<file path="config.mk">
export PLATFORM = ihp-sg13g2
export DESIGN_NAME = vlc_link_scheduler
export DESIGN_NICKNAME = d
export VERILOG_FILES = /design/src/rtl/vlc_link_scheduler.sv
export SDC_FILE = /design/constraint.sdc
export NUM_CORES = 1
export LEC_CHECK = 0
export ABC_AREA = 0
export BUFFER_PORTS_ARGS = -buffer_cell sg13g2_buf_2
export CAP_MARGIN = 10
export CORE_MARGIN = 20
export CORE_UTILIZATION = 55
export DETAILED_ROUTE_END_ITERATION = 8
export GPL_TIMING_DRIVEN = 0
export PLACE_DENSITY = 0.78
export SLEW_MARGIN = 10
export SYNTH_ARGS = -nofsm -noshare
export SYNTH_HDL_FRONTEND = slang
export SYNTH_SLANG_ARGS = --single-unit
</file>
<file path="constraint.sdc">
create_clock -name clk -period 1.7 [get_ports clk]
set_clock_uncertainty 0.05 [all_clocks]
set_input_delay 0.17 -clock clk [delete_from_list [all_inputs] [get_ports clk]]
set_output_delay 0.17 -clock clk [all_outputs]
set_load 0.005 [all_outputs]
</file>
<file path="src/rtl/vlc_link_scheduler.sv">
// rtl/vlc_link_scheduler.sv - half-duplex medium-access scheduler for the VLC link
//
// Arbitrates the shared optical channel between the TX path (DAC) and the RX
// path (ADC). TX is deferred while a frame is being received, then retried
// after a random backoff. The receiver is blanked during TX and for a guard
// interval afterwards.
//
// Ports:
//   clk          system clock (20 MHz)
//   reset        synchronous, active-low reset
//   i_tx_req     level, TX path holds a complete frame
//   i_tx_done    pulse, TX path finished the frame
//   i_rx_busy    level, RX path is receiving a frame
//   o_tx_grant   level, TX path may drive the DAC
//   o_tx_abort   pulse, grant revoked by timeout
//   o_rx_en      level, RX path may accept samples
//   o_state      current FSM state (debug/LEDs)
//   o_tx_frames  completed TX frames, wraps
//   o_rx_frames  completed RX frames, wraps
//   o_deferrals  TX requests deferred by RX activity, saturates at 255
module vlc_link_scheduler #(
  parameter int GUARD_CYCLES = 200,
  parameter int BACKOFF_UNIT = 64,
  parameter int TX_TIMEOUT   = 1048576,
  parameter int CNT_W        = 16
) (
  input  logic             clk,
  input  logic             reset,
  input  logic             i_tx_req,
  input  logic             i_tx_done,
  input  logic             i_rx_busy,
  output logic             o_tx_grant,
  output logic             o_tx_abort,
  output logic             o_rx_en,
  output logic [2:0]       o_state,
  output logic [CNT_W-1:0] o_tx_frames,
  output logic [CNT_W-1:0] o_rx_frames,
  output logic [7:0]       o_deferrals
);

  // One countdown serves both backoff and guard, so size it for the longer.
  localparam int BO_MAX = 16 * BACKOFF_UNIT - 1;
  localparam int CD_MAX = (GUARD_CYCLES - 1 > BO_MAX) ? GUARD_CYCLES - 1 : BO_MAX;
  localparam int CD_W   = $clog2(CD_MAX + 1);
  localparam int TC_W   = (TX_TIMEOUT > 1) ? $clog2(TX_TIMEOUT) : 1;

  typedef enum logic [2:0] {
    S_IDLE    = 3'd0,
    S_RX      = 3'd1,
    S_BACKOFF = 3'd2,
    S_TX      = 3'd3,
    S_GUARD   = 3'd4
  } state_t;

  state_t            state;
  state_t            state_nxt;
  logic [7:0]        lfsr;
  logic              lfsr_fb;
  logic              rx_busy_q;
  logic              rx_fall;
  logic [CD_W-1:0]   countdown;
  logic [CD_W-1:0]   backoff_load;
  logic [TC_W-1:0]   tx_cycles;
  logic              rx_end;
  logic              defer;
  logic              frame_done;
  logic              tx_timeout;

  // Fibonacci LFSR, taps 8,6,5,4.
  assign lfsr_fb      = lfsr[7] ^ lfsr[5] ^ lfsr[4] ^ lfsr[3];
  assign rx_fall      = rx_busy_q & ~i_rx_busy;
  assign backoff_load = CD_W'((int'(lfsr[3:0]) + 1) * BACKOFF_UNIT - 1);
  assign o_state      = state;

  always_comb begin
    state_nxt  = state;
    rx_end     = 1'b0;
    defer      = 1'b0;
    frame_done = 1'b0;
    tx_timeout = 1'b0;
    case (state)
      S_IDLE: begin
        // RX has priority over a same-cycle TX request.
        if (i_rx_busy)     state_nxt = S_RX;
        else if (i_tx_req) state_nxt = S_TX;
      end
      S_RX: begin
        if (rx_fall) begin
          rx_end = 1'b1;
          if (i_tx_req) begin
            defer     = 1'b1;
            state_nxt = S_BACKOFF;
          end else begin
            state_nxt = S_IDLE;
          end
        end
      end
      S_BACKOFF: begin
        if (i_rx_busy)            state_nxt = S_RX;
        else if (countdown == '0) state_nxt = i_tx_req ? S_TX : S_IDLE;
      end
      S_TX: begin
        // Done wins over a timeout landing on the same cycle.
        if (i_tx_done) begin
          frame_done = 1'b1;
          state_nxt  = S_GUARD;
        end else if (tx_cycles == TC_W'(TX_TIMEOUT - 1)) begin
          tx_timeout = 1'b1;
          state_nxt  = S_GUARD;
        end
      end
      S_GUARD: begin
        if (countdown == '0) state_nxt = S_IDLE;
      end
      default: state_nxt = S_IDLE;
    endcase
  end

  always_ff @(posedge clk) begin
    if (!reset) begin
      state       <= S_IDLE;
      o_tx_grant  <= 1'b0;
      o_tx_abort  <= 1'b0;
      o_rx_en     <= 1'b1;
      o_tx_frames <= '0;
      o_rx_frames <= '0;
      o_deferrals <= '0;
      lfsr        <= 8'hA5;
      countdown   <= '0;
      tx_cycles   <= '0;
      rx_busy_q   <= 1'b0;
    end else begin
      state      <= state_nxt;
      lfsr       <= {lfsr[6:0], lfsr_fb};
      rx_busy_q  <= i_rx_busy;
      o_tx_grant <= (state_nxt == S_TX);
      o_rx_en    <= !(state_nxt == S_TX || state_nxt == S_GUARD);
      o_tx_abort <= tx_timeout;

      // Counts cycles spent in TX; reads 0 on the first granted cycle.
      tx_cycles <= (state == S_TX) ? tx_cycles + 1'b1 : '0;

      if (defer)
        countdown <= backoff_load;
      else if (state == S_TX && state_nxt == S_GUARD)
        countdown <= CD_W'(GUARD_CYCLES - 1);
      else if (state_nxt == S_BACKOFF || state_nxt == S_GUARD)
        countdown <= countdown - 1'b1;
      else
        countdown <= '0;

      if (frame_done) o_tx_frames <= o_tx_frames + 1'b1;
      if (rx_end)     o_rx_frames <= o_rx_frames + 1'b1;
      if (defer && o_deferrals != 8'hFF) o_deferrals <= o_deferrals + 1'b1;
    end
  end

endmodule

</file>
<file path="ihp-sg13g2_excerpts/config.mk">
# From ihp-sg13g2/config.mk (excerpt)
# A value set with ?= is a default, which the design's own settings replace.
export DONT_USE_CELLS += \
sg13g2_lgcp_1 \
sg13g2_sighold \
sg13g2_slgcp_1 \
sg13g2_dfrbp_2
export CORE_MARGIN ?= 17.5
export PLACE_DENSITY ?= 0.65
export MIN_ROUTING_LAYER    ?= Metal2
export MAX_ROUTING_LAYER    ?= Metal5
</file>
<file path="ihp-sg13g2_excerpts/tech.lef">
# From ihp-sg13g2/lef/sg13g2_tech.lef (excerpt)
LAYER Metal2
  TYPE ROUTING ;
  DIRECTION VERTICAL ;
  PITCH 0.48 ;
  WIDTH 0.20 ;
END Metal2
LAYER Metal3
  TYPE ROUTING ;
  DIRECTION HORIZONTAL ;
  PITCH 0.42 ;
  WIDTH 0.20 ;
END Metal3
LAYER Metal4
  TYPE ROUTING ;
  DIRECTION VERTICAL ;
  PITCH 0.48 ;
  WIDTH 0.20 ;
END Metal4
LAYER Metal5
  TYPE ROUTING ;
  DIRECTION HORIZONTAL ;
  PITCH 0.42 ;
  WIDTH 0.20 ;
END Metal5
# From ihp-sg13g2/lef/sg13g2_stdcell.lef (excerpt)
SITE CoreSite
  CLASS CORE ;
  SIZE 0.48 BY 3.78 ;
END CoreSite
</file>
<file path="ihp-sg13g2_excerpts/setRC.tcl">
# From ihp-sg13g2/setRC.tcl (excerpt)
# kohm/um and pF/um, for estimates until the routed wires are extracted.
set_layer_rc -layer Metal2 -resistance 2.53519E-03 -capacitance 1.69121E-04
set_layer_rc -layer Metal3 -resistance 1.54329E-03 -capacitance 1.82832E-04
set_layer_rc -layer Metal4 -resistance 6.31424E-04 -capacitance 1.66454E-04
set_layer_rc -layer Metal5 -resistance 6.84051E-04 -capacitance 8.57431E-05
set_wire_rc -signal -resistance 2.07259E-03 -capacitance 1.73072E-04
set_wire_rc -clock -resistance 2.48603E-03 -capacitance 1.44812E-04
</file>
<file path="ihp-sg13g2_excerpts/cells.lib">
/* Parts of the Liberty data used for synthesis and timing (excerpt, values as in the source).
   Cells: for some kinds of gate, the type with the most instances after synthesis (run 1). Some
   cells of the worst setup path after synthesis (run 1) are included. Some of that path's arcs have
   their delay table, with only the index points near the path's slews and loads. Where several
   tables fit an arc's edges, the slowest sets its delay; tables that set no delay on this path are
   left out. Further tables are examples, with their first few index points only. Other cells,
   attributes and tables are omitted. */
/* ihp-sg13g2/lib/sg13g2_stdcell_typ_1p20V_25C.lib */
library (sg13g2_stdcell_typ_1p20V_25C) {
  delay_model : table_lookup;
  capacitive_load_unit (1,pf);
  leakage_power_unit : "1pW";
  time_unit : "1ns";
  voltage_unit : "1V";
  nom_temperature : 25;
  nom_voltage : 1.2;
  operating_conditions (sg13g2_stdcell_typ_1p20V_25C) {
    process : 1;
    temperature : 25;
    voltage : 1.2;
  }
  lu_table_template (TIMING_DELAY_7x7ds1) {
    variable_1 : input_net_transition;
    variable_2 : total_output_net_capacitance;
  }
  power_lut_template (passive_POWER_7x1ds1) {
    variable_1 : input_transition_time;
  }
  cell (sg13g2_and4_1) {
    area : 14.5152;
    pin (X) {
      direction : "output";
      function : "(A*B*C*D)";
      max_capacitance : 0.3;
      timing () {
        related_pin : "C";
        timing_sense : positive_unate;
        timing_type : combinational;
        cell_rise (TIMING_DELAY_7x7ds1) {
          index_1 ("0.0966, 0.174, 0.3294");
          index_2 ("0.001, 0.0234");
          values ( \
            "0.163985, 0.247489", \
            "0.185561, 0.270213", \
            "0.219531, 0.307341" \
          );
        }
      }
    }
    pin (A) {
      direction : "input";
      capacitance : 0.00236977;
    }
    pin (B) {
      direction : "input";
      capacitance : 0.00249579;
    }
    pin (C) {
      direction : "input";
      capacitance : 0.00249119;
    }
    pin (D) {
      direction : "input";
      capacitance : 0.00249915;
    }
  }
  cell (sg13g2_dfrbpq_1) {
    area : 48.9888;
    cell_leakage_power : 510.516;
    pin (Q) {
      direction : "output";
      function : "IQ";
      max_capacitance : 0.3;
    }
    pin (CLK) {
      direction : "input";
      capacitance : 0.00276968;
      internal_power () {
        rise_power (passive_POWER_7x1ds1) {
          index_1 ("0.0186, 0.0966, 0.174");
          values ( \
            "0.0110468, 0.0106605, 0.0106869" \
          );
        }
      }
    }
    pin (D) {
      direction : "input";
      capacitance : 0.00141962;
    }
    pin (RESET_B) {
      direction : "input";
      capacitance : 0.00508666;
    }
    ff (IQ,IQN) {
      clear : "RESET_B'";
      clocked_on : "CLK";
      next_state : "D";
    }
  }
  cell (sg13g2_mux2_1) {
    area : 18.144;
    pin (X) {
      direction : "output";
      function : "(!S*A0)+(S*A1)";
      max_capacitance : 0.3;
      timing () {
        related_pin : "S";
        timing_sense : negative_unate;
        timing_type : combinational;
        when : "(A0 * !A1)";
        cell_rise (TIMING_DELAY_7x7ds1) {
          index_1 ("0.0186, 0.0966");
          index_2 ("0.001, 0.0234, 0.039");
          values ( \
            "0.115562, 0.184804, 0.228487", \
            "0.148863, 0.218209, 0.261906" \
          );
        }
      }
    }
    pin (A0) {
      direction : "input";
      capacitance : 0.00278055;
    }
    pin (A1) {
      direction : "input";
      capacitance : 0.00288461;
    }
    pin (S) {
      direction : "input";
      capacitance : 0.00505031;
    }
  }
  cell (sg13g2_nand2_1) {
    area : 7.2576;
    cell_leakage_power : 81.2456;
    pin (Y) {
      direction : "output";
      function : "!(A*B)";
      max_capacitance : 0.3;
    }
    pin (A) {
      direction : "input";
      capacitance : 0.00288593;
    }
    pin (B) {
      direction : "input";
      capacitance : 0.00297812;
    }
  }
  cell (sg13g2_nand3b_1) {
    area : 12.7008;
    pin (Y) {
      direction : "output";
      function : "!(!A_N*B*C)";
      max_capacitance : 0.3;
      timing () {
        related_pin : "C";
        timing_sense : negative_unate;
        timing_type : combinational;
        cell_fall (TIMING_DELAY_7x7ds1) {
          index_1 ("0.0186, 0.0966, 0.174, 0.3294");
          index_2 ("0.001, 0.0234");
          values ( \
            "0.0602347, 0.196311", \
            "0.0852217, 0.226951", \
            "0.10193, 0.253028", \
            "0.125252, 0.297875" \
          );
        }
      }
    }
    pin (A_N) {
      direction : "input";
      capacitance : 0.00222256;
    }
    pin (B) {
      direction : "input";
      capacitance : 0.00297309;
    }
    pin (C) {
      direction : "input";
      capacitance : 0.00298984;
    }
  }
  cell (sg13g2_nor2_1) {
    area : 7.2576;
    cell_leakage_power : 82.9235;
    pin (Y) {
      direction : "output";
      function : "!(A+B)";
      max_capacitance : 0.3;
    }
    pin (A) {
      direction : "input";
      capacitance : 0.00304068;
    }
    pin (B) {
      direction : "input";
      capacitance : 0.00291906;
    }
  }
  cell (sg13g2_nor3_2) {
    area : 16.3296;
    pin (Y) {
      direction : "output";
      function : "!(A+B+C)";
      max_capacitance : 0.6;
      timing () {
        related_pin : "B";
        timing_sense : negative_unate;
        timing_type : combinational;
        cell_rise (TIMING_DELAY_7x7ds1) {
          index_1 ("0.0186, 0.0966");
          index_2 ("0.001, 0.0468");
          values ( \
            "0.0646975, 0.269395", \
            "0.0892436, 0.298488" \
          );
        }
      }
    }
    pin (A) {
      direction : "input";
      capacitance : 0.00575969;
    }
    pin (B) {
      direction : "input";
      capacitance : 0.0057518;
    }
    pin (C) {
      direction : "input";
      capacitance : 0.00557185;
    }
  }
  cell (sg13g2_o21ai_1) {
    area : 9.072;
    cell_leakage_power : 126.64;
    pin (Y) {
      direction : "output";
      function : "!((A1+A2)*B1)";
      max_capacitance : 0.3;
    }
    pin (A1) {
      direction : "input";
      capacitance : 0.00337155;
    }
    pin (A2) {
      direction : "input";
      capacitance : 0.0033406;
    }
    pin (B1) {
      direction : "input";
      capacitance : 0.00320963;
    }
  }
  cell (sg13g2_xor2_1) {
    area : 14.5152;
    cell_leakage_power : 184.817;
    pin (X) {
      direction : "output";
      function : "(A^B)";
      max_capacitance : 0.3;
    }
    pin (A) {
      direction : "input";
      capacitance : 0.00574527;
    }
    pin (B) {
      direction : "input";
      capacitance : 0.00513561;
    }
  }
}
</file>
Cells and area after synthesis (run 1), for the excerpt's cell types

Cells by type:

| cell type        | count | area of all instances (µm²) |
|---|---|---|
| dfrbpq_1         | 85    | 4,164.0 |
| nor2_1           | 73    | 529.8 |
| xor2_1           | 34    | 493.5 |
| nand2_1          | 31    | 225.0 |
| o21ai_1          | 20    | 181.4 |
| and4_1           | 5     | 72.6 |
| mux2_1           | 4     | 72.6 |
| nand3b_1         | 4     | 50.8 |
| nor3_2           | 2     | 32.7 |
| other types (21) | 157   | 1,593.0 |
| all cells        | 415   | 7,415.4 |

Cell delays on the worst setup path before layout (run 1)

OpenSTA, ideal clock, no wires.

Kind: register -> register
Clock arrival at the launching flip-flop: 0.0000 ns

Arc by arc:

| cell type | arc    | edges      | slew at the input (ns) | fanout | load (pF) | cell delay (ns) |
|---|---|---|---|---|---|---|
| dfrbpq_1  | CLK->Q | rise->rise | 0.0000                 | 8      | 0.0263    | 0.2206 |
| nand3b_1  | C->Y   | rise->fall | 0.1148                 | 1      | 0.0036    | 0.1055 |
| buf_4     | A->X   | fall->fall | 0.0666                 | 8      | 0.0253    | 0.1025 |
| nor3_2    | B->Y   | fall->rise | 0.0355                 | 7      | 0.0230    | 0.1688 |
| and4_1    | C->X   | rise->rise | 0.1844                 | 3      | 0.0108    | 0.2251 |
| and2_2    | B->X   | rise->rise | 0.0704                 | 5      | 0.0175    | 0.1369 |
| nand3_1   | C->Y   | rise->fall | 0.0547                 | 1      | 0.0050    | 0.0937 |
| mux2_1    | S->X   | fall->rise | 0.0744                 | 1      | 0.0014    | 0.1407 |

Data arrival time: 1.1938 ns
Required time: 1.5323 ns
Slack: 0.3385 ns

==> out/metrics.cfg, run 1 <==
[timing]
min_period_over_period_pct = 94.6
drv_slew = 0
finalHoldViolCount = 0
fmax_ghz = 0.622
max_slew_margin_pct = 82.3
whs_ns = 0.157
fin_crit_ns = 1.61
setup_viol_count_final = 0
drv_fanout = 1
setup-tns-final_ns = 0
worst_pin_slew_ns = 0.443
rsz0062_at_grt = false

[job]
cap_violations = 0

[placed_design]
io_buffers = 50
place_hpwl_um = 8930
gp_congestion = 0.498

[worst_hold_path]
min_to = countdown[4]$_SDFF_PN0_
hold_start = i_tx_req
worstHoldPathType = primary input to register
hold-path-cell-count = 5

[critical_path]
crit_chain = or4_1, or3_1, a22oi_1, o21ai_1, buf_1, buf_1, nand3_1, o21ai_1
worst_setup_path_start_kind = register
cpPeakStageDelay_ns = 0.28
reg2reg_depth = 8
crit-reg2reg-launch = countdown[0]$_SDFF_PN0_
cp_max_fo = 8
crit_slowest_cell = or4_1
required_ns = 1.85
crit_family = simple AND/OR/NAND/NOR gates
r2r_end = countdown[8]$_SDFF_PN0_
reg2reg_slack_ns = 0.09
crit_type = register to register
cp.buffers_inverters = 2
arrival_ns = 1.76
cp-end-kind = register

[layout]
multi_input_area_mm2 = 0.00306
final_cell_mix = 85 x dfrbpq_1, 85 x tiehi, 73 x nor2_1, 50 x buf_2, 34 x xor2_1
nets = 586
drive_gt1_share_pct = 12.5
seqCellArea_mm2 = 0.00416
n_antenna_cell = 0
area_growth_pct = 22.1
fill_cells = 626

[route]
routed_via_density = 5.11
drt_wl_total_um = 11400
dr.pass1.iters = 4
wl_per_cell_um = 19.3
drc = 0
vias = 3017
ant_nets = 0
drt_iter0_markers = 115

[clock_network]
clkSinkCount = 85
clkSlewWorstSetupHoldPaths_ns = 0.03
cts_root_buf = buf_4
tritoncts = done
h-tree-depth = 4
holdBufCountCts = 2
clock_latency_ns = 0.33
cts_buffer_depth = 2
post_cts_resized = 0
numCtsBuffers = 17
cts_setup_buffers = 0

[die]
start_util_pct = 56.5
die_h_um = 156
fp.coreArea_mm2 = 0.0131
nWellTaps = 0
die_x_um = 156
ios = 51
num_rows = 30
die_area_mm2 = 0.0244

[yosys]
synth_top_area_share_pct = 56.2
synth_area_mm2 = 0.00742
ys_types = 30
syn_inst = 415
yosys_warnings = 1
syn_area_per_cell_um2 = 17.9
ys_seq_area_share_pct = 56.2
synth_top_area_cell = dfrbpq_1
synthTopCellsByArea = dfrbpq_1 56%, nor2_1 7.1%, xor2_1 6.7%
synth_seq_cells = 85

[outcome]
status = complete, but fails checks
failed_checks = max-fanout violations

[grt]
antenna_found_initial = 0
grt_use_total_pct = 6.59
grt_max_degree = 17
grt_pass1_wl_um = 18200
grt_pass1_vias = 3080
overflow = 0

[power_and_ir_drop]
p_leak_nw = 296
powerDensity_mw_per_mm2 = 458
ir_drop_mv = 5.64

[layout make-up]
class	instances	area share (%)
clock buffer	17	4.33
timing repair buffer	63	6.35
buffer	14	1.20
tie	85	6.81
clock inverter	11	0.661
inverter	14	0.842
sequential	85	46.0
multi-input combinational	301	33.8
[cell usage after synthesis, drive strengths merged]
library cell and n:
nand3b 4, and2 17, o21ai 20, buf 14
a21oi 15, nor4 6, or2 4, mux2 4
and4 5, nor2 74, dfrbpq 85, or4 4
nand2b 7, xor2 34, nand4 13, a22oi 1
nand3 20, xnor2 26, nand2 31, nor2b 5
nor3 7, tiehi 1, or3 3, and3 1
inv 14
[how the worst max path moves through the flow]
stage | from | end | slack (ns) | cells past startpoint
after floorplan | o_state[1]$_SDFF_PN0_ | o_tx_frames[13]$_SDFFE_PN0P_ | 0.34 | 7
after global placement | o_state[1]$_SDFF_PN0_ | o_tx_frames[15]$_SDFFE_PN0P_ | 0.19 | 7
after detailed placement | countdown[0]$_SDFF_PN0_ | countdown[8]$_SDFF_PN0_ | 0.14 | 8
after CTS | countdown[0]$_SDFF_PN0_ | countdown[8]$_SDFF_PN0_ | 0.13 | 8
after global routing | countdown[0]$_SDFF_PN0_ | countdown[8]$_SDFF_PN0_ | 0.008 | 8
final | countdown[0]$_SDFF_PN0_ | countdown[8]$_SDFF_PN0_ | 0.09 | 8
[worst register-to-register path, stage delays in order (launching register included)]
cell      delay [ns]
dfrbpq_1        0.23
or4_1           0.28
or3_1           0.19
a22oi_1         0.20
o21ai_1         0.12
buf_1           0.11
buf_1           0.16
nand3_1         0.09
o21ai_1         0.06
[kinds of logic (layout without fill, tap and decap cells)]
family / count (synthesis) / count (layout) / share of synthesized area, %
AOI/OAI and AO/OA: 36 / 36 / 4.43
xor gates and xnor gates: 60 / 60 / 11.7
muxes: 4 / 4 / 0.979
DFF: 85 / 85 / 56.2
buffers and inverters: 28 / 119 / 2.50
other: 1 / 85 / 0.0979
and+or+nand+nor: 201 / 201 / 24.1
[where the power goes]
part / total (mW) / internal (mW) / switching [mW]
clock: 1.24 / 0.729 / 0.515
combinational: 0.156 / 0.0584 / 0.0971
sequential: 2.75 / 2.73 / 0.0162
[per-stage QoR]
step | setup WS (ns) | utilization [%] | instance area (um^2) | cells | power (mW)
after floorplan | 0.338 | - | 8030 | 499 | 2.88
after global placement | 0.187 | 64.6 | 8480 | 549 | 2.91
after detailed placement | 0.138 | 65.2 | 8550 | 559 | 2.93
after CTS | 0.126 | 68.9 | 9040 | 589 | 4.18
after global routing | 0.00845 | 69.0 | 9050 | 590 | 4.28
final | 0.0914 | 69.0 | 9050 | 590 | 4.15
[flip-flops by register name, summed over array words and instances (netlist names)]
register	count
o_rx_frames	16
lfsr	8
tx_cycles	20
o_state	3
o_tx_grant	1
rx_busy_q	1
o_rx_en	1
countdown	10
o_deferrals	8
o_tx_frames	16
o_tx_abort	1
[per-layer routing]
metal | track usage, % | up-vias | routed length (um)
Metal4 | 0 | 0 | 211
Metal2 | 17.9 | 1275 | 6600
Metal3 | 9.47 | 41 | 4590
Metal5 | 0 | - | 0
Metal1 | - | 1701 | -
Power figures use the tool's default switching activity.
==> run 2: changes to the inputs <==
==> constraint.sdc (replaced) <==
create_clock -name clk -period 1.7 [get_ports clk]
set_clock_uncertainty 0.05 [all_clocks]
set_input_delay 0.17 -clock clk [delete_from_list [all_inputs] [get_ports clk]]
set_output_delay 0.17 -clock clk [all_outputs]
set_load 0.1 [all_outputs]
==> run 2 against run 1 <==
Effect of this change:
- the run still ends with max-fanout violations unresolved
- cell count did not move
- core utilization barely moved
- clock-buffer cell count did not move
- sequential share of layout area rose by 0.068 points
- critical path type unchanged
==> out/metrics.cfg, run 2 (synthesis results as in run 1) <==
[timing]
max_slew_margin_pct = 81.4  ; was 82.3%
drv_fanout = 1  ; unchanged
finalHoldViolCount = 0  ; unchanged
worst_pin_slew_ns = 0.466  ; was 0.443 ns
rsz0062_at_grt = false  ; unchanged
fmax_ghz = 0.642  ; was 0.622 GHz
setup-tns-final_ns = 0  ; unchanged
setup_viol_count_final = 0  ; unchanged
min_period_over_period_pct = 91.6  ; was 94.6%
drv_slew = 0  ; unchanged
fin_crit_ns = 1.56  ; was 1.61 ns

[placed_design]
place_hpwl_um = 8970  ; was 8930 um
gp_congestion = 0.498  ; about the same
io_buffers = 50  ; unchanged

[die]
num_rows = 30  ; unchanged
fp.coreArea_mm2 = 0.0131  ; unchanged
ios = 51  ; unchanged
die_area_mm2 = 0.0244  ; unchanged
nWellTaps = 0  ; unchanged
die_x_um = 156  ; unchanged
start_util_pct = 56.5  ; unchanged
die_h_um = 156  ; unchanged

[worst_hold_path]
hold-path-cell-count = 2  ; was 5
min_to = lfsr[4]$_SDFF_PN0_  ; was countdown[4]$_SDFF_PN0_
worstHoldPathType = primary input to register  ; unchanged
hold_start = reset  ; was i_tx_req

[layout]
final_cell_mix = 85 x tiehi, 83 x dfrbpq_1, 73 x nor2_1, 50 x buf_2, 34 x xor2_1  ; was 85 x dfrbpq_1, 85 x tiehi, 73 x nor2_1, 50 x buf_2, 34 x xor2_1
largest_register_ffs = 20  ; unchanged
nets = 586  ; unchanged
area_growth_pct = 22.0  ; was 22.1%
n_antenna_cell = 0  ; unchanged
drive_gt1_share_pct = 12.9  ; was 12.5%
final_common_cell = tiehi
top_register = tx_cycles  ; unchanged
reg_top3 = tx_cycles (20), o_rx_frames (16), o_tx_frames (16)  ; unchanged
fill_cells = 617  ; was 626

[route]
dr.pass1.iters = 4  ; unchanged
drt_iter0_markers = 136  ; was 115
drt-metal2-wl_um = 6680  ; was 6600 um
vias = 3043  ; was 3,017
ant_nets = 0  ; unchanged
route.metal4.wl_um = 279  ; was 211 um
routed_via_density = 5.16  ; was 5.11
wl_per_cell_um = 19.6  ; was 19.3 um
drt_wl_total_um = 11500  ; was 11,400 um
highest-signal-layer = Metal4  ; unchanged
drc = 0  ; unchanged
wl_metal3_um = 4590  ; about the same

[critical_path]
arrival_ns = 1.70  ; was 1.76 ns
r2r_end = countdown[8]$_SDFF_PN0_  ; unchanged
cp-end-kind = register  ; unchanged
required_ns = 1.85  ; about the same
crit_chain = or4_1, or3_1, nand4_1, o21ai_1, buf_1, buf_1, nand3_1, o21ai_1  ; was or4_1, or3_1, a22oi_1, o21ai_1, buf_1, buf_1, nand3_1, o21ai_1
crit_type = register to register  ; unchanged
crit-reg2reg-launch = countdown[0]$_SDFF_PN0_  ; unchanged
reg2reg_depth = 8  ; unchanged
worst_setup_path_start_kind = register  ; unchanged
cp_max_fo = 8  ; unchanged
reg2reg_slack_ns = 0.14  ; was 0.09 ns
crit_slowest_cell = dfrbpq_1  ; was or4_1
cpPeakStageDelay_ns = 0.25  ; was 0.28 ns

[clock_network]
clkSlewWorstSetupHoldPaths_ns = 0.03  ; about the same
clock_latency_ns = 0.33  ; about the same
cts_buffer_depth = 2  ; unchanged
numCtsBuffers = 17  ; unchanged
tritoncts = done  ; unchanged
cts_root_buf = buf_4  ; unchanged
clkSinkCount = 85  ; unchanged
h-tree-depth = 4  ; unchanged
post_cts_resized = 0  ; unchanged

[power_and_ir_drop]
ir_drop_mv = 7.49  ; was 5.64 mV
power_mw = 4.17  ; was 4.15 mW
p_leak_nw = 300  ; was 296 nW
powerDensity_mw_per_mm2 = 461  ; was 458 mW/mm^2

[grt]
grt_max_degree = 17  ; unchanged
antenna_found_initial = 0  ; unchanged
grt_use_total_pct = 6.67  ; was 6.59%
overflow = 0  ; unchanged
grt_pass1_vias = 3113  ; was 3,080
grt_pass1_wl_um = 18700  ; was 18,200 um

[outcome]
status = complete, but fails checks  ; unchanged
failed_checks = max-fanout violations  ; unchanged

[job]
cap_violations = 0  ; unchanged

## run 2: cell count changes in the layout (fill, tap and decap cells not counted), sizes merged
cell,delta
buf,+1
dlygate4sd3,-1
## run 2: layout make-up
| class | instances | area [um^2] | area share [%] |
|---|---|---|---|
| clock inverters | 11 | 59.9 | 0.662 |
| clock buffers | 17 | 392 | 4.33 |
| inverters | 14 | 76.2 | 0.842 |
| plain buffers | 14 | 109 | 1.20 |
| multi-input cells | 301 | 3060 | 33.8 |
| flip-flops and latches | 85 | 4170 | 46.1 |
| tie cells | 85 | 617 | 6.82 |
| repair buffers | 63 | 566 | 6.26 |
## run 2: worst max-delay path by stage
stage | from | cells after the start | slack, ns | end
finish | countdown[0]$_SDFF_PN0_ | 8 | 0.14 | countdown[8]$_SDFF_PN0_
global route | countdown[0]$_SDFF_PN0_ | 8 | 0.01 | countdown[8]$_SDFF_PN0_
CTS | countdown[0]$_SDFF_PN0_ | 8 | 0.08 | countdown[8]$_SDFF_PN0_
detailed placement | countdown[0]$_SDFF_PN0_ | 8 | 0.09 | countdown[8]$_SDFF_PN0_
global placement | tx_cycles[0]$_SDFF_PN0_ | 6 | 0.21 | countdown[6]$_SDFF_PN0_
floorplan | o_state[2]$_SDFF_PN0_ | 7 | 0.05 | o_tx_frames[13]$_SDFFE_PN0P_
## run 2: per-layer routing
metal	vias up	global-route usage (%)
Metal5	-	0
Metal4	0	0
Metal3	55	9.50
Metal2	1296	18.3
Metal1	1692	-
## run 2: through the flow
stage | hold WS [ns] | std cells | util (%) | worst slack (ns) | area (um^2)
after floorplan | 0.179 | 499 | - | 0.0489 | 8030
after global placement | 0.207 | 549 | 64.7 | 0.208 | 8480
after detailed placement | 0.216 | 559 | 65.2 | 0.0926 | 8550
after CTS | 0.00163 | 589 | 68.9 | 0.0788 | 9040
after global routing | 0.00464 | 590 | 69.0 | 0.0140 | 9050
final | 0.0108 | 590 | 69.0 | 0.142 | 9050
## run 2: critical path, delay by kind of cell, from the launching register on
family	cells	cell delay, ns
AO/OA/AOI/OAI	2	0.19
buffers and inverters	2	0.30
flip-flops	1	0.25
AND/OR/NAND/NOR	4	0.64
## run 2: timing repair
item	4_1_cts	5_1_grt
setup buffers	0	1
setup endpoints to repair	0	1
endpoints found under the hold margin	2	0
hold buffers	2	0
## run 2: report_power, final
| group | switching (mW) | total, mW | internal (mW) |
|---|---|---|---|
| Clock | 0.509 | 1.24 | 0.728 |
| Combinational | 0.125 | 0.183 | 0.0580 |
| Sequential | 0.0165 | 2.75 | 2.74 |
